### src/rtl/display_scan.sv
// display_scan -- HUB75 LED panel scanner with binary-coded modulation.
//
// For every row, each of the 8 bit planes is handled in three steps. The
// plane's bit is shifted out serially for all columns. The bits are then
// latched and the row address is updated. Finally the row is lit for
// BASE_TIME << plane cycles. Reads go to an external display memory that
// returns data one cycle after the address. A pending swap request toggles
// the buffer select at frame end.
//
// Optional feature: define DISPLAY_SCAN_GAMMA_EN to square each channel
// ((c*c)>>8) before bit-plane selection. This is combinational and adds no
// latency.
//
// Ports
//   clk, rst        clock, synchronous active-high reset
//   enable          run request, sampled in IDLE and at frame end
//   swap_req        single-cycle buffer swap request (sticky until frame end)
//   flip            display memory buffer select
//   rrow, rcol      display memory read address
//   rdata           pixel {r,g,b} valid one cycle after rrow/rcol
//   panel_clk       HUB75 shift clock
//   panel_lat       HUB75 latch
//   panel_oe_n      HUB75 output enable, active low
//   panel_addr      HUB75 row select
//   panel_rgb       HUB75 serial colour bits
//   frame_done      one-cycle pulse in the first cycle after a frame
//   state_o         FSM state, for debug and checkers
//
// Request semantics: swap_req has no ready. Any cycle with swap_req=1 sets
// the pending flag. The flag is consumed at the next frame end, in the same
// cycle that frame_done is high.
module display_scan #(
  parameter int ROWS      = 8,
  parameter int COLUMNS   = 32,
  parameter int BASE_TIME = 4
) (
  input  logic                       clk,
  input  logic                       rst,
  input  logic                       enable,
  input  logic                       swap_req,
  output logic                       flip,
  output logic [$clog2(ROWS)-1:0]    rrow,
  output logic [$clog2(COLUMNS)-1:0] rcol,
  input  logic [23:0]                rdata,
  output logic                       panel_clk,
  output logic                       panel_lat,
  output logic                       panel_oe_n,
  output logic [$clog2(ROWS)-1:0]    panel_addr,
  output logic [2:0]                 panel_rgb,
  output logic                       frame_done,
  output logic [1:0]                 state_o
);

  localparam int RW = $clog2(ROWS);
  localparam int CW = $clog2(COLUMNS);
  // The shift phase runs steps 0..2*COLUMNS+1. Step 2k presents column k.
  // Step 2k+1 captures column k. That capture is driven at step 2k+2
  // (clock low) and clocked at step 2k+3 (clock high).
  localparam int SW = $clog2(2 * COLUMNS + 2);
  localparam int TW = $clog2(BASE_TIME * 128);

  localparam logic [SW-1:0] LAST_STEP = SW'(2 * COLUMNS + 1);
  localparam logic [SW-1:0] LAST_CAP  = SW'(2 * COLUMNS - 1);
  localparam logic [SW-1:0] FIRST_CLK = SW'(3);
  localparam logic [RW-1:0] LAST_ROW  = RW'(ROWS - 1);

  localparam logic [1:0] IDLE    = 2'd0;
  localparam logic [1:0] SHIFT   = 2'd1;
  localparam logic [1:0] LATCH   = 2'd2;
  localparam logic [1:0] DISPLAY = 2'd3;

  logic [1:0]    state_q, state_d;
  logic [SW-1:0] step_q, step_d;
  logic [2:0]    plane_q, plane_d;
  logic [RW-1:0] row_q, row_d;
  logic [TW-1:0] cnt_q, cnt_d;
  logic [RW-1:0] addr_q, addr_d;
  logic [2:0]    rgb_q, rgb_d;
  logic          pending_q, pending_d;
  logic          flip_q, flip_d;
  logic          done_q, done_d;
  logic          frame_end;
  logic          swap_now;
  logic [7:0]    ch_r, ch_g, ch_b;

  function automatic logic [7:0] shape(input logic [7:0] c);
`ifdef DISPLAY_SCAN_GAMMA_EN
    logic [15:0] sq;
    sq = 16'(c) * 16'(c);
    return sq[15:8];
`else
    return c;
`endif
  endfunction

  assign ch_r = shape(rdata[23:16]);
  assign ch_g = shape(rdata[15:8]);
  assign ch_b = shape(rdata[7:0]);

  assign swap_now = pending_q | swap_req;

  always_comb begin
    state_d   = state_q;
    step_d    = step_q;
    plane_d   = plane_q;
    row_d     = row_q;
    cnt_d     = cnt_q;
    addr_d    = addr_q;
    rgb_d     = rgb_q;
    frame_end = 1'b0;
    case (state_q)
      IDLE: begin
        if (enable) begin
          state_d = SHIFT;
          step_d  = '0;
          row_d   = '0;
          plane_d = '0;
        end
      end
      SHIFT: begin
        if (step_q[0] && step_q <= LAST_CAP) begin
          rgb_d = {ch_r[plane_q], ch_g[plane_q], ch_b[plane_q]};
        end
        if (step_q == LAST_STEP) begin
          state_d = LATCH;
          step_d  = '0;
          // Row select changes only while the panel is dark.
          addr_d  = row_q;
        end else begin
          step_d = step_q + 1'b1;
        end
      end
      LATCH: begin
        state_d = DISPLAY;
        cnt_d   = TW'((BASE_TIME << plane_q) - 1);
      end
      default: begin
        if (cnt_q != '0) begin
          cnt_d = cnt_q - 1'b1;
        end else if (plane_q != 3'd7) begin
          plane_d = plane_q + 1'b1;
          state_d = SHIFT;
        end else begin
          plane_d = '0;
          if (row_q == LAST_ROW) begin
            frame_end = 1'b1;
            row_d     = '0;
            state_d   = enable ? SHIFT : IDLE;
          end else begin
            row_d   = row_q + 1'b1;
            state_d = SHIFT;
          end
        end
      end
    endcase
  end

  // A request arriving in the cycle that detects frame end still belongs to
  // the ending frame. A request in the frame_done cycle waits for the next frame.
  assign pending_d = frame_end ? 1'b0 : swap_now;
  assign flip_d    = frame_end ? (flip_q ^ swap_now) : flip_q;
  assign done_d    = frame_end;

  always_ff @(posedge clk) begin
    if (rst) begin
      state_q   <= IDLE;
      step_q    <= '0;
      plane_q   <= '0;
      row_q     <= '0;
      cnt_q     <= '0;
      addr_q    <= '0;
      rgb_q     <= '0;
      pending_q <= 1'b0;
      flip_q    <= 1'b0;
      done_q    <= 1'b0;
    end else begin
      state_q   <= state_d;
      step_q    <= step_d;
      plane_q   <= plane_d;
      row_q     <= row_d;
      cnt_q     <= cnt_d;
      addr_q    <= addr_d;
      rgb_q     <= rgb_d;
      pending_q <= pending_d;
      flip_q    <= flip_d;
      done_q    <= done_d;
    end
  end

  assign rrow       = row_q;
  assign rcol       = step_q[CW:1];
  assign panel_clk  = (state_q == SHIFT) && step_q[0] && (step_q >= FIRST_CLK);
  assign panel_lat  = (state_q == LATCH);
  assign panel_oe_n = (state_q != DISPLAY);
  assign panel_addr = addr_q;
  assign panel_rgb  = rgb_q;
  assign flip       = flip_q;
  assign frame_done = done_q;
  assign state_o    = state_q;

endmodule

### config.mk
export PLATFORM = ihp-sg13g2
export DESIGN_NAME = display_scan
export DESIGN_NICKNAME = d
export VERILOG_FILES = /design/src/rtl/display_scan.sv
export SDC_FILE = /design/constraint.sdc
export NUM_CORES = 1
export LEC_CHECK = 0
export BUFFER_PORTS_ARGS = -buffer_cell sg13g2_buf_2
export CAP_MARGIN = 20
export CORE_AREA = 22 22 128 131
export CTS_CLUSTER_SIZE = 8
export DETAILED_ROUTE_END_ITERATION = 8
export DIE_AREA = 0 0 150 153
export PLACE_DENSITY = 0.64
export SLEW_MARGIN = 25
export SYNTH_ARGS = -nofsm -noshare
export SYNTH_HDL_FRONTEND = slang
export SYNTH_SLANG_ARGS = --single-unit
### constraint.sdc
create_clock -name clk -period 1.4 [get_ports clk]
set_clock_uncertainty 0.1 [all_clocks]
set_input_delay 0 -clock clk [delete_from_list [all_inputs] [get_ports clk]]
set_output_delay 0 -clock clk [all_outputs]
set_load 0.01 [all_outputs]
==> After elaboration in Yosys (flattened, before gate mapping) <==
Cells that the tools add are included.
{ "op_classes": {"reduce_logical": 18, "n_eq_ne": 11, "bitwise_logic": 4, "n_mux": 30, "order_cmp": 3, "shift": 1, "n_addsub": 5} }
{ "ops": {"columns": ["operator", "n"], "rows": [
  ["3-bit two-way mux", 6],
  ["9-bit one-hot mux with 2 select lines", 1],
  ["7-bit two-way mux", 2],
  ["7-bit one-hot mux with 2 select lines", 1],
  ["3-bit one-hot mux with 2 select lines", 2],
  ["1-bit two-way mux", 10],
  ["1-bit binary-select mux with 3-bit select", 3],
  ["9-bit two-way mux", 1],
  ["9-bit nonzero test", 1],
  ["3-bit by 3-bit << shifter with 9-bit output, first input constant", 1],
  ["9-bit by 1-bit subtractor with 9-bit output, second input constant", 1],
  ["9-bit by 2-bit subtractor with 9-bit output, second input constant", 1],
  ["2-bit AND reduction", 4],
  ["7-bit by 1-bit adder with 7-bit output, second input constant", 1],
  ["7-bit == test, second input constant", 1],
  ["7-bit by 2-bit greater-or-equal comparator with 1-bit output, second input constant", 1],
  ["7-bit by 6-bit less-or-equal comparator with 1-bit output, second input constant", 1],
  ["3-bit by 1-bit adder with 3-bit output, second input constant", 2],
  ["2-bit two-way mux", 3],
  ["2-bit inequality test, second input constant", 3],
  ["2-bit one-hot mux with 3 select lines", 1],
  ["3-bit AND reduction", 2],
  ["2-bit OR reduction", 3],
  ["3-bit by 4-bit less-than comparator with 1-bit output, second input constant", 1],
  ["14 further kinds", 19]
]} }
{ "totals": {"regBits": 33, "word_cells": 82, "output_inout_bits": 21} }

==> Depth between registers and ports, before layout <==
Gate-level depths: netlist of the first run.
{ "logic_depth": {"depth_word": 6, "ltp_mapped": 6} }

==> Worst setup path after synthesis of the first run <==
No wires, ideal clock.
{ "synth_path": {"kind": "reg-to-reg", "start": "register plane_q[2]", "end": "register flip_q, in the netlist flip", "path_stages_with_launch": 7, "t_arrival_ns": 0.906, "setup_slack_ns": 0.272, "synth_period_minus_slack_ns": 1.128, "required_ns": 1.178, "path_buffers": 2, "cell_sequence": "dfrbpq_1 buf_8 and3_1 buf_2 nand3_1 nor3_1 mux2_1"} }
{ "synth_via": {"elab_chain_len": 4} }
{ "synth_lines": {"columns": ["item", "line", "source"], "rows": [
  ["start: declaration", "74", "logic [2:0] plane_q, plane_d;"],
  ["start signal: assignment", "179", "plane_q <= plane_d;"],
  ["3-bit inequality test", "140", "end else if (plane_q != 3'd7) begin"],
  ["1-bit two-way mux", "140", null],
  ["1-bit two-way mux", "138", "if (cnt_q != '0) begin"],
  ["1-bit two-way mux", "111", "case (state_q)"],
  ["end signal: assignment", "185", "flip_q <= flip_d;"],
  ["end: declaration", "80", "logic flip_q, flip_d;"]
]} }
Every way passes these cells.
A chain may end at the register's enable or synchronous reset.

==> Worst setup path after layout of the first run <==
{ "layout_path": {"start": "register cnt_q[1]", "end": "register row_q[1], in the netlist rrow[1]"} }
{ "layout_via": {"elab_chain_len": 3} }
{ "layout_lines": {"columns": ["item", "line", "source"], "rows": [
  ["start: declaration", "76", "logic [TW-1:0] cnt_q, cnt_d;"],
  ["start signal: assignment", "181", "cnt_q <= cnt_d;"],
  ["9-bit nonzero test", "138", null],
  ["2-bit by 1-bit inequality test with 1-bit output (no source line)", null, null],
  ["4-bit AND reduction (no source line)", null, null],
  ["end signal: assignment", "180", "row_q <= row_d;"],
  ["end: declaration", "75", "logic [RW-1:0] row_q, row_d;"]
]} }
Every way passes these cells.

==> results of run 1 <==
-- layout by cell type (no fill, tap or decap) --
cell,synthesis,routed
or2_1,1,1
a221oi_1,7,7
a21oi_1,28,28
mux2_1,1,1
tiehi,1,33
nor2b_2,1,1
a21o_1,2,2
inv_1,20,27
nor2b_1,5,5
nor2_1,21,21
or3_1,1,1
and2_1,6,6
and3_1,1,1
nand3_1,7,7
dlygate4sd3_1,0,3
mux4_1,6,6
o21ai_1,20,20
nand4_1,5,5
a22oi_1,4,4
nor3_2,3,3
nand3b_1,3,3
and4_1,1,1
nand2_1,15,15
buf_2,3,50
nor3_1,13,13
dfrbpq_1,33,33
buf_4,4,10
or3_2,1,1
nor4_1,5,5
and4_2,1,1
buf_1,8,21
xnor2_1,4,4
or4_2,1,1
nor4_2,1,1
nand2b_1,8,8
or4_1,4,4
-- report_power, final --
group          switching [uW]  internal (uW)
Sequential               5.78           1280
Clock                     240            250
Combinational            63.4           51.7
Total                     310           1590
-- path summary, 6_finish.rpt --
path,startpoint,end,slack [ns],cells past startpoint
setup / recovery,cnt_q[1],rrow[1],0.13,6
hold / removal,rdata[6],panel_rgb[0],0.07,4
setup reg to reg,cnt_q[1],rrow[1],0.13,6
hold reg to reg,panel_addr[1],panel_addr[1],0.21,2
-- cells by family after synthesis --
logic type	Yosys count	synth area share
simple gates	104	0.259
other cells	1	0.00188
buf+inv	38	0.0837
xor+xnor	4	0.0151
flops	33	0.419
compound gates	61	0.157
mux	7	0.0640
-- metal layers --
layer   up-vias  GRT usage
Metal5        -          0
Metal4        0   0.000996
Metal3       26     0.0871
Metal2      900      0.112
Metal1     1093          -
-- registers in the layout, summed over array words and instances, names as in the netlist, 2 cells and up --
register,flops
step_q,7
state_o,2
plane_q,3
panel_rgb,3
panel_addr,3
cnt_q,9
rrow,3
-- through the flow --
step,setup WS (ns),std cells,instance area [sq um],utilization
finish,0.126,353,4710,0.422
global route,0.0297,353,4710,0.422
CTS,0.128,353,4710,0.422
detailed placement,0.147,334,4500,0.402
global placement,0.167,334,4500,0.402
floorplan,0.272,280,4090,-
-- worst reg2reg max path, stage delays in order, from the launching register on --
cell and delay [ns]:
dfrbpq_1 0.23, nor3_2 0.20, nand4_1 0.22, buf_4 0.15
buf_1 0.09, a21oi_1 0.08, a221oi_1 0.08
-- cell usage after synthesis --
| library cell | count |
|---|---|
| or4_2 | 1 |
| buf_4 | 4 |
| or4_1 | 4 |
| buf_1 | 8 |
| a21o_1 | 2 |
| and2_1 | 6 |
| or2_1 | 1 |
| nor4_1 | 5 |
| inv_1 | 20 |
| mux2_1 | 1 |
| nor3_1 | 13 |
| o21ai_1 | 20 |
| a221oi_1 | 7 |
| or3_2 | 1 |
| nor2_1 | 21 |
| buf_2 | 3 |
| nand3b_1 | 3 |
| nor2b_2 | 1 |
| and4_1 | 1 |
| a21oi_1 | 28 |
| and3_1 | 1 |
| nor3_2 | 3 |
| tiehi | 1 |
| buf_8 | 3 |
| and4_2 | 1 |
| or3_1 | 1 |
| nand3_1 | 7 |
| nand4_1 | 5 |
| nand2_1 | 15 |
| xnor2_1 | 4 |
| nor2b_1 | 5 |
| nand2b_1 | 8 |
| dfrbpq_1 | 33 |
| a22oi_1 | 4 |
| nor4_2 | 1 |
| mux4_1 | 6 |
-- timing repair --
| item | in CTS | in global routing |
|---|---|---|
| setup buffers | 0 | 0 |
| hold buffers | 3 | 0 |
| endpoints found under the setup margin | 0 | 0 |
| endpoints found under the hold margin | 8 | 0 |
-- final cells by class --
class | instances | share of cell area
clock buffer | 9 | 0.0277
clock inverter | 7 | 0.00808
inverter | 20 | 0.0231
multi-input combinational | 176 | 0.405
sequential | 33 | 0.343
tie | 33 | 0.0508
timing repair buffer | 75 | 0.142
==> impl_table.tex, run 1 <==
\begin{tabular}{lr}
\hline
Metric & Value \\
\hline
\multicolumn{2}{l}{\textbf{Layout}} \\
Area of all sequential standard cells & 1620 sq um \\
Fraction of final layout cells sized beyond drive strength 1 & 0.193 \\
Fill cell count & 724 \\
Final layout net count & 376 \\
Number of antenna repair diodes & 0 \\
Multi-input gate area & 1910 sq um \\
Signed area change from the synthesized netlist to the final layout & 22.2\% \\
\multicolumn{2}{l}{\textbf{STA}} \\
Fin Setup TNS & 0 ns \\
Final count of negative-setup-slack endpoints & 0 \\
Max Slew Vio Count & 0 \\
Ratio of final minimum period to clock period & 0.910 \\
Final hold violation count & 0 \\
Final Hold Slack & 0.0727 ns \\
Final period demand of the worst path & 1.27 ns \\
Worst Max-Slew Pin Slew & 0.239 ns \\
Worst slew slack as a fraction of its limit & 0.905 \\
Max-fanout violation count & 0 \\
RSZ-0062 raised after global routing & false \\
Highest clock rate & 785 MHz \\
\multicolumn{2}{l}{\textbf{Global routing}} \\
Vias in the first global route & 2145 \\
Initial antenna violation count & 0 \\
Global-route total usage across every layer & 0.0494 \\
First-pass GRT wire length & 12.7 mm \\
Residual overflow from global routing & 0 \\
Maximum number of pins on one net before global-route repair & 9 \\
\multicolumn{2}{l}{\textbf{Floorplanning}} \\
Top-Level Pins & 49 \\
Tap cells & 0 \\
Initial Util & 0.345 \\
Chip Width & 150 um \\
Rows & 28 \\
Area of the die & 23000 sq um \\
Core region area & 11200 sq um \\
Die Y & 153 um \\
\multicolumn{2}{l}{\textbf{Drt}} \\
Sum of Metal3 wire segment lengths after detailed routing & 4.01 mm \\
Post-route Metal2 wirelength & 3.86 mm \\
Metal4 WL & 152 um \\
Via count & 2019 \\
Routed length per placed instance & 22.7 um \\
Residual DRC & 0 \\
ANT nets after route & 0 \\
Post-detailed-route via-to-cell ratio & 5.72 \\
Top layer in use & Metal4 \\
Final Routed Wirelength & 8.03 mm \\
Detailed router's first-iteration violation count & 83 \\
First-pass iteration count of the detailed router & 4 \\
\multicolumn{2}{l}{\textbf{CTS}} \\
Register clock-pin slew on the reported worst setup and hold paths & 0.04 ns \\
\# resized after CTS & 0 \\
Clk Latency, worst-skew pair & 0.22 ns \\
Clock root buffer & buf\_4 \\
Clock buffer count from CTS & 9 \\
Clock tree from TritonCTS & done \\
Maximum buffer depth of the clock tree & 2 \\
Clock sink count & 33 \\
Max H-tree Level & 3 \\
\multicolumn{2}{l}{\textbf{Yosys}} \\
Synth Instances & 248 \\
Unique masters post-synth & 36 \\
Area share of the leading cell type in the synthesized netlist & 0.419 \\
Flip-flop and latch count after synthesis & 33 \\
Synth Cell Area & 3860 sq um \\
Average footprint of a synthesized cell & 15.6 sq um \\
Largest cells by area after synthesis & dfrbpq\_1 (42\%), a21oi\_1 (6.6\%), mux4\_1 (5.9\%), o21ai\_1 (4.7\%), nor2\_1 (4.0\%) \\
Count of synthesis-stage warnings from yosys & 1 \\
Sequential-to-total area share from yosys stat & 0.419 \\
Most area-hungry cell type in the Yosys netlist & dfrbpq\_1 \\
\multicolumn{2}{l}{\textbf{Setup path}} \\
Series of cell instances along the critical path & nor3\_2 -> nand4\_1 -> buf\_4 -> buf\_1 -> a21oi\_1 -> a221oi\_1 \\
CP required & 1.39 ns \\
Class of the most critical setup path & reg -> reg \\
Nature of the critical path startpoint & register \\
Number of buffer and inverter instances along the worst setup path & 2 \\
Worst path max stage delay & 0.23 ns \\
Worst-path cell with the longest stage delay & dfrbpq\_1 \\
Crit path arrival time & 1.27 ns \\
Top cell family by delay on the critical path & simple AND/OR/NAND/NOR gates \\
Critical path capture point type & register \\
Largest driver fanout on the critical path & 8 \\
\multicolumn{2}{l}{\textbf{Power}} \\
Leak Pwr & 0.417 uW \\
Worst IR Drop VDD & 5.30 mV \\
Final total power & 1900 uW \\
Total power per unit cell area & 402 nW/um\^{}2 \\
\multicolumn{2}{l}{\textbf{Placement}} \\
DP HPWL & 6.38 mm \\
Final weighted congestion in routability-driven placement & 0.557 \\
Count of input and output buffers & 48 \\
\multicolumn{2}{l}{\textbf{Job}} \\
Count of maximum capacitance violations & 0 \\
\multicolumn{2}{l}{\textbf{Outcome}} \\
Status & finished, final reports clean \\
\multicolumn{2}{l}{\textbf{Min path}} \\
Hold Crit Class & in -> reg \\
\hline
\end{tabular}
Note: power is estimated with default switching activity, not from simulation.
==> run 2, diff against run 1 <==
CTS_BUF_LIST = sg13g2_buf_8   (was not set)
==> run 2 against run 1 <==
  * Sequential share of layout area decreased by 0.47 points
  * Worst hold slack worse by 0.013 ns
  * Flip-flop and latch count did not move
  * Highest routed layer is now Metal5
  * Total power increased by 15%
  * Critical endpoint unchanged
  * Via count grew 1.2%
  * Die area unchanged
  * Sequential power barely moved
  * Combinational power hardly changed
  * Core utilization is 0.58 points higher
  * Setup slack got worse by 0.0038 ns
  * Wire length is 1.1% higher
==> impl_table.tex, run 2 (synthesis results as in run 1) <==
\begin{tabular}{lr}
\hline
Metric & Value \\
\hline
\multicolumn{2}{l}{\textbf{Outcome}} \\
Status & finished, final reports clean \\
\multicolumn{2}{l}{\textbf{CTS}} \\
Register clock-pin slew on the reported worst setup and hold paths & 0.03 ns (about the same) \\
Clock sink count & 33 (unchanged) \\
Clock tree from TritonCTS & done \\
Maximum buffer depth of the clock tree & 2 (unchanged) \\
Number of buffers added for setup after CTS & 0 (unchanged) \\
\# resized after CTS & 0 (unchanged) \\
CTS hold repair buffers & 2 (-1) \\
Clk Latency, worst-skew pair & 0.17 ns (-0.05 ns) \\
Max H-tree Level & 3 (unchanged) \\
Clock buffer count from CTS & 9 (unchanged) \\
Clock root buffer & buf\_8 \\
\multicolumn{2}{l}{\textbf{STA}} \\
Max-fanout violation count & 0 (unchanged) \\
Final count of negative-setup-slack endpoints & 0 (unchanged) \\
RSZ-0062 raised after global routing & false \\
Worst slew slack as a fraction of its limit & 0.904 (about the same) \\
Max Slew Vio Count & 0 (unchanged) \\
Worst Max-Slew Pin Slew & 0.241 ns (+0.00152 ns) \\
Final Hold Slack & 0.0600 ns (-0.0126 ns) \\
Highest clock rate & 783 MHz (-0.30\%) \\
Final period demand of the worst path & 1.28 ns (+0.00383 ns) \\
Final hold violation count & 0 (unchanged) \\
Fin Setup TNS & 0 ns (unchanged) \\
Ratio of final minimum period to clock period & 0.913 (+0.00273) \\
Final worst-path setup slack & 0.122 ns (-0.00383 ns) \\
\multicolumn{2}{l}{\textbf{Setup path}} \\
Top cell family by delay on the critical path & simple AND/OR/NAND/NOR gates \\
Crit path arrival time & 1.22 ns (-0.05 ns) \\
Number of buffer and inverter instances along the worst setup path & 2 (unchanged) \\
Class of the most critical setup path & reg -> reg \\
CP required & 1.34 ns (-0.05 ns) \\
Critical path capture point type & register \\
Largest driver fanout on the critical path & 8 (unchanged) \\
Nature of the critical path startpoint & register \\
Worst path max stage delay & 0.23 ns (about the same) \\
Series of cell instances along the critical path & nor3\_2 -> nand4\_1 -> buf\_4 -> buf\_1 -> a21oi\_1 -> a221oi\_1 \\
Worst-path cell with the longest stage delay & dfrbpq\_1 \\
\multicolumn{2}{l}{\textbf{Layout}} \\
Fill cell count & 716 (-1.1\%) \\
Number of antenna repair diodes & 0 (unchanged) \\
Largest register by flop count & cnt\_q \\
Final layout net count & 375 (-0.27\%) \\
Most common cell after layout, fill and taps aside & buf\_2 \\
Multi-input gate area & 1910 sq um (unchanged) \\
Commonest non-fill, non-tap cells in the layout & buf\_2 (50), dfrbpq\_1 (33), tiehi (33), a21oi\_1 (28), inv\_1 (27) \\
Signed area change from the synthesized netlist to the final layout & 23.9\% \\
Number of flip-flops under the largest register name & 9 (unchanged) \\
Area of all sequential standard cells & 1620 sq um (unchanged) \\
Fraction of final layout cells sized beyond drive strength 1 & 0.193 (+0.000547) \\
Largest registers in the final layout & cnt\_q x9, step\_q x7 \\
\multicolumn{2}{l}{\textbf{Floorplanning}} \\
Initial Util & 0.345 (unchanged) \\
Tap cells & 0 (unchanged) \\
Top-Level Pins & 49 (unchanged) \\
Core region area & 11200 sq um (unchanged) \\
Die Y & 153 um (unchanged) \\
Rows & 28 (unchanged) \\
Area of the die & 23000 sq um (unchanged) \\
Chip Width & 150 um (unchanged) \\
\multicolumn{2}{l}{\textbf{Drt}} \\
Sum of Metal3 wire segment lengths after detailed routing & 4.05 mm (+1.0\%) \\
Via count & 2043 (+1.2\%) \\
Post-detailed-route via-to-cell ratio & 5.80 (+1.5\%) \\
ANT nets after route & 0 (unchanged) \\
Detailed router's first-iteration violation count & 84 (+1.2\%) \\
Residual DRC & 0 (unchanged) \\
Post-route Metal2 wirelength & 3.91 mm (+1.2\%) \\
Routed length per placed instance & 23.1 um (+1.4\%) \\
Metal4 WL & 144 um (-5.3\%) \\
Final Routed Wirelength & 8.12 mm (+1.1\%) \\
First-pass iteration count of the detailed router & 4 (unchanged) \\
\multicolumn{2}{l}{\textbf{Placement}} \\
Count of input and output buffers & 48 (unchanged) \\
DP HPWL & 6.38 mm (unchanged) \\
Dpl ws & 0.147 ns (unchanged) \\
Final weighted congestion in routability-driven placement & 0.557 (unchanged) \\
\multicolumn{2}{l}{\textbf{Global routing}} \\
Vias in the first global route & 2136 (-0.42\%) \\
Maximum number of pins on one net before global-route repair & 9 (unchanged) \\
Global-route total usage across every layer & 0.0501 (+0.000703) \\
Initial antenna violation count & 0 (unchanged) \\
Residual overflow from global routing & 0 (unchanged) \\
First-pass GRT wire length & 12.8 mm (+0.39\%) \\
\multicolumn{2}{l}{\textbf{Power}} \\
Leak Pwr & 0.416 uW (-0.37\%) \\
Worst IR Drop VDD & 4.95 mV (-6.6\%) \\
Total power per unit cell area & 456 nW/um\^{}2 (+13\%) \\
\multicolumn{2}{l}{\textbf{Min path}} \\
Hold Crit Class & in -> reg \\
\multicolumn{2}{l}{\textbf{Job}} \\
Count of maximum capacitance violations & 0 (unchanged) \\
\hline
\end{tabular}
[run 2: power by group]
part | internal (uW) | switching, uW
clock | 486 | 285
combinational | 50.2 | 63.4
sequential | 1290 | 5.82
[run 2: worst register-to-register path, delay by kind of cell, from the launching register on]
kind | cells | stage delay [ns]
simple gates | 2 | 0.42
buf+inv | 2 | 0.24
compound gates | 2 | 0.16
flops | 1 | 0.23
[run 2: path summary, 6_finish.rpt]
check / startpoint / endpoint / slack (ns) / cells past startpoint
worst max-delay path: cnt_q[1] / rrow[1] / 0.12 / 6
worst min register to register: panel_addr[1] / panel_addr[1] / 0.20 / 2
worst min-delay path: enable / plane_q[0] / 0.06 / 4
worst max register to register: cnt_q[1] / rrow[1] / 0.12 / 6
[run 2: area by class of cell]
type,instances,area share
clock buffer,9,0.0444
clock inverter,7,0.00797
inverter,20,0.0228
multi-input combinational,176,0.400
sequential,33,0.338
tie,33,0.0501
timing repair buffer,74,0.137
[run 2: stage by stage]
stage / cells / power (uW) / util / instance area [sq um]
finish: 352 / 2180 / 0.428 / 4780
CTS: 352 / 2200 / 0.428 / 4780
global route: 352 / 2250 / 0.428 / 4780
floorplan: 280 / 1370 / - / 4090
detailed placement: 334 / 1410 / 0.402 / 4500
global placement: 334 / 1410 / 0.402 / 4500
[run 2: metal layers]
| metal | vias to the layer above | share of wire | track usage |
|---|---|---|---|
| Metal1 | 1088 | - | - |
| Metal2 | 917 | 0.48 | 0.115 |
| Metal3 | 36 | 0.50 | 0.0874 |
| Metal4 | 2 | 0.018 | 0.000996 |
| Metal5 | - | 0.0011 | 0 |
==> run 3, diff against run 2 <==
BUFFER_PORTS_ARGS = -buffer_cell sg13g2_buf_1   (was -buffer_cell sg13g2_buf_2)
==> run 3 against run 2 <==
  * Setup slack is essentially flat
  * Register-to-register slack is essentially flat
  * Worst hold slack gained 0.065 ns
  * First-iteration DRC count grew 75%
  * Count of clock-buffer cells in the layout is the same
  * Wire length grew 1.7%
  * Sequential power is essentially flat
  * Combinational power shrank 6%
  * Fmax is essentially flat
  * Core utilization shrank 0.70 points
  * Flip-flop and latch count is the same
  * Sequential share of layout area grew 0.56 points
  * Critical path type unchanged
  * Critical endpoint is now rrow[2]
  * Largest cell class unchanged
  * Largest power group unchanged
==> impl_table.tex, run 3 (synthesis results as in run 1) <==
\begin{tabular}{lr}
\hline
Metric & Value \\
\hline
\multicolumn{2}{l}{\textbf{Drt}} \\
First-pass iteration count of the detailed router & 4 (unchanged) \\
Via count & 2042 (-0.049\%) \\
ANT nets after route & 0 (unchanged) \\
Residual DRC & 0 (unchanged) \\
Routed length per placed instance & 23.4 um (+1.4\%) \\
Detailed router's first-iteration violation count & 147 (+75\%) \\
Final Routed Wirelength & 8.26 mm (+1.7\%) \\
Post-detailed-route via-to-cell ratio & 5.78 (-0.33\%) \\
\multicolumn{2}{l}{\textbf{STA}} \\
Final hold violation count & 0 (unchanged) \\
Highest clock rate & 783 MHz (about the same) \\
Fin Setup TNS & 0 ns (unchanged) \\
Max-fanout violation count & 0 (unchanged) \\
Worst slew slack as a fraction of its limit & 0.890 (-0.0137) \\
Final count of negative-setup-slack endpoints & 0 (unchanged) \\
Max Slew Vio Count & 0 (unchanged) \\
Worst Max-Slew Pin Slew & 0.275 ns (+0.0342 ns) \\
Final period demand of the worst path & 1.28 ns (-0.000243 ns) \\
Ratio of final minimum period to clock period & 0.913 (about the same) \\
RSZ-0062 raised after global routing & false \\
\multicolumn{2}{l}{\textbf{Layout}} \\
Most common cell after layout, fill and taps aside & buf\_1 \\
Largest register by flop count & cnt\_q \\
Commonest non-fill, non-tap cells in the layout & buf\_1 (69), dfrbpq\_1 (33), tiehi (33), a21oi\_1 (28), inv\_1 (27) \\
Final layout net count & 376 (+0.27\%) \\
Final std cell area, no fill & 4700 sq um (-1.6\%) \\
Largest registers in the final layout & cnt\_q x9, step\_q x7 \\
Fraction of final layout cells sized beyond drive strength 1 & 0.0595 (-0.134) \\
Signed area change from the synthesized netlist to the final layout & 21.9\% \\
Number of flip-flops under the largest register name & 9 (unchanged) \\
Number of antenna repair diodes & 0 (unchanged) \\
\multicolumn{2}{l}{\textbf{Floorplanning}} \\
Die Y & 153 um (unchanged) \\
Chip Width & 150 um (unchanged) \\
Top-Level Pins & 49 (unchanged) \\
Initial Util & 0.345 (unchanged) \\
Rows & 28 (unchanged) \\
Tap cells & 0 (unchanged) \\
Core region area & 11200 sq um (unchanged) \\
Area of the die & 23000 sq um (unchanged) \\
\multicolumn{2}{l}{\textbf{Setup path}} \\
Largest driver fanout on the critical path & 6 (-2) \\
Reg-to-reg slack, setup & 0.12 ns (about the same) \\
Number of cell instances on the worst register-to-register path & 6 (unchanged) \\
Start point of the critical path & cnt\_q[4] \\
Crit path arrival time & 1.22 ns (about the same) \\
Source of the worst register-to-register timing path & cnt\_q[4] \\
CP required & 1.34 ns (about the same) \\
Crit Reg-Reg Endpoint & rrow[2] \\
Termination of the worst setup path & rrow[2] \\
Class of the most critical setup path & reg -> reg \\
Critical path capture point type & register \\
Nature of the critical path startpoint & register \\
\multicolumn{2}{l}{\textbf{CTS}} \\
Register clock-pin slew on the reported worst setup and hold paths & 0.03 ns (about the same) \\
Max H-tree Level & 3 (unchanged) \\
Maximum buffer depth of the clock tree & 2 (unchanged) \\
Clock sink count & 33 (unchanged) \\
Clk Latency, worst-skew pair & 0.17 ns (about the same) \\
Clock tree from TritonCTS & done \\
Clock root buffer & buf\_8 \\
Number of buffers added for setup after CTS & 0 (unchanged) \\
Clock buffer count from CTS & 9 (unchanged) \\
\multicolumn{2}{l}{\textbf{Global routing}} \\
Residual overflow from global routing & 0 (unchanged) \\
Global-route total usage across every layer & 0.0506 (+0.000527) \\
First-pass GRT wire length & 12.9 mm (+1.2\%) \\
Initial antenna violation count & 0 (unchanged) \\
Maximum number of pins on one net before global-route repair & 9 (unchanged) \\
Vias in the first global route & 2088 (-2.2\%) \\
\multicolumn{2}{l}{\textbf{Outcome}} \\
Status & finished, final reports clean \\
\multicolumn{2}{l}{\textbf{Job}} \\
Count of maximum capacitance violations & 0 (unchanged) \\
\multicolumn{2}{l}{\textbf{Placement}} \\
DP HPWL & 6.50 mm (+1.9\%) \\
Final weighted congestion in routability-driven placement & 0.554 (-0.63\%) \\
Post-detailed-placement cell area & 4420 sq um (-1.7\%) \\
Count of input and output buffers & 48 (unchanged) \\
\multicolumn{2}{l}{\textbf{Power}} \\
Leak Pwr & 0.419 uW (+0.67\%) \\
Total power per unit cell area & 461 nW/um\^{}2 (+1.2\%) \\
Worst IR Drop VDD & 3.46 mV (-30\%) \\
\multicolumn{2}{l}{\textbf{Min path}} \\
Hold Crit Class & in -> reg \\
\hline
\end{tabular}
run 3: cell types whose count changed in the layout (fill, tap and decap cells not counted):
| cell | delta |
|---|---|
| buf_2 | -47 |
| buf_1 | +48 |
run 3: timing repair:
action | in CTS | in global routing
hold endpoints to repair | 3 | 0
resized for setup | 0 | 0
hold buffers | 2 | 0
run 3: worst max-delay path: stages, from the launching register on:
cell	delay (ns)
dfrbpq_1	0.21
nor3_2	0.20
nand4_1	0.19
buf_1	0.14
buf_2	0.12
o21ai_1	0.10
a221oi_1	0.08
run 3: worst min-delay path by stage:
stage | endpoint | slack (ns) | cells past startpoint | from
floorplan | pending_q | 0.04 | 2 | swap_req
global placement | pending_q | 0.14 | 3 | swap_req
detailed placement | frame_done | 0.14 | 1 | frame_done
CTS | panel_rgb[2] | 0.12 | 4 | rdata[19]
global route | panel_rgb[2] | 0.13 | 4 | rdata[19]
finish | panel_rgb[2] | 0.13 | 4 | rdata[19]
run 3: stage by stage:
step	std cells	total power [uW]	hold WS (ns)	util	setup slack (ns)
floorplan	280	1370	0.0423	-	0.272
global placement	335	1410	0.144	0.395	0.130
detailed placement	335	1410	0.138	0.395	0.156
CTS	353	2190	0.122	0.421	0.131
global route	353	2240	0.132	0.421	0.0422
finish	353	2170	0.125	0.421	0.122
run 3: report_power, final:
part / switching [uW] / total (uW) / internal, uW
logic: 63.6 / 107 / 42.8
clock network: 282 / 768 / 486
registers: 5.51 / 1290 / 1290
total: 351 / 2170 / 1820
run 3: final cells by class:
| cell class | instances | area [sq um] |
|---|---|---|
| clock buffer | 9 | 212 |
| clock inverter | 7 | 38.1 |
| fill | 719 | 6480 |
| inverter | 20 | 109 |
| multi-input combinational | 176 | 1910 |
| sequential | 33 | 1620 |
| tie | 33 | 240 |
| timing repair buffer | 75 | 575 |
run 3: routing by layer:
layer,vias up,wire (um),global-route usage
Metal1,1090,-,-
Metal2,916,4000,0.119
Metal3,36,4060,0.0863
Metal4,0,196,0.000398
Metal5,-,0,0
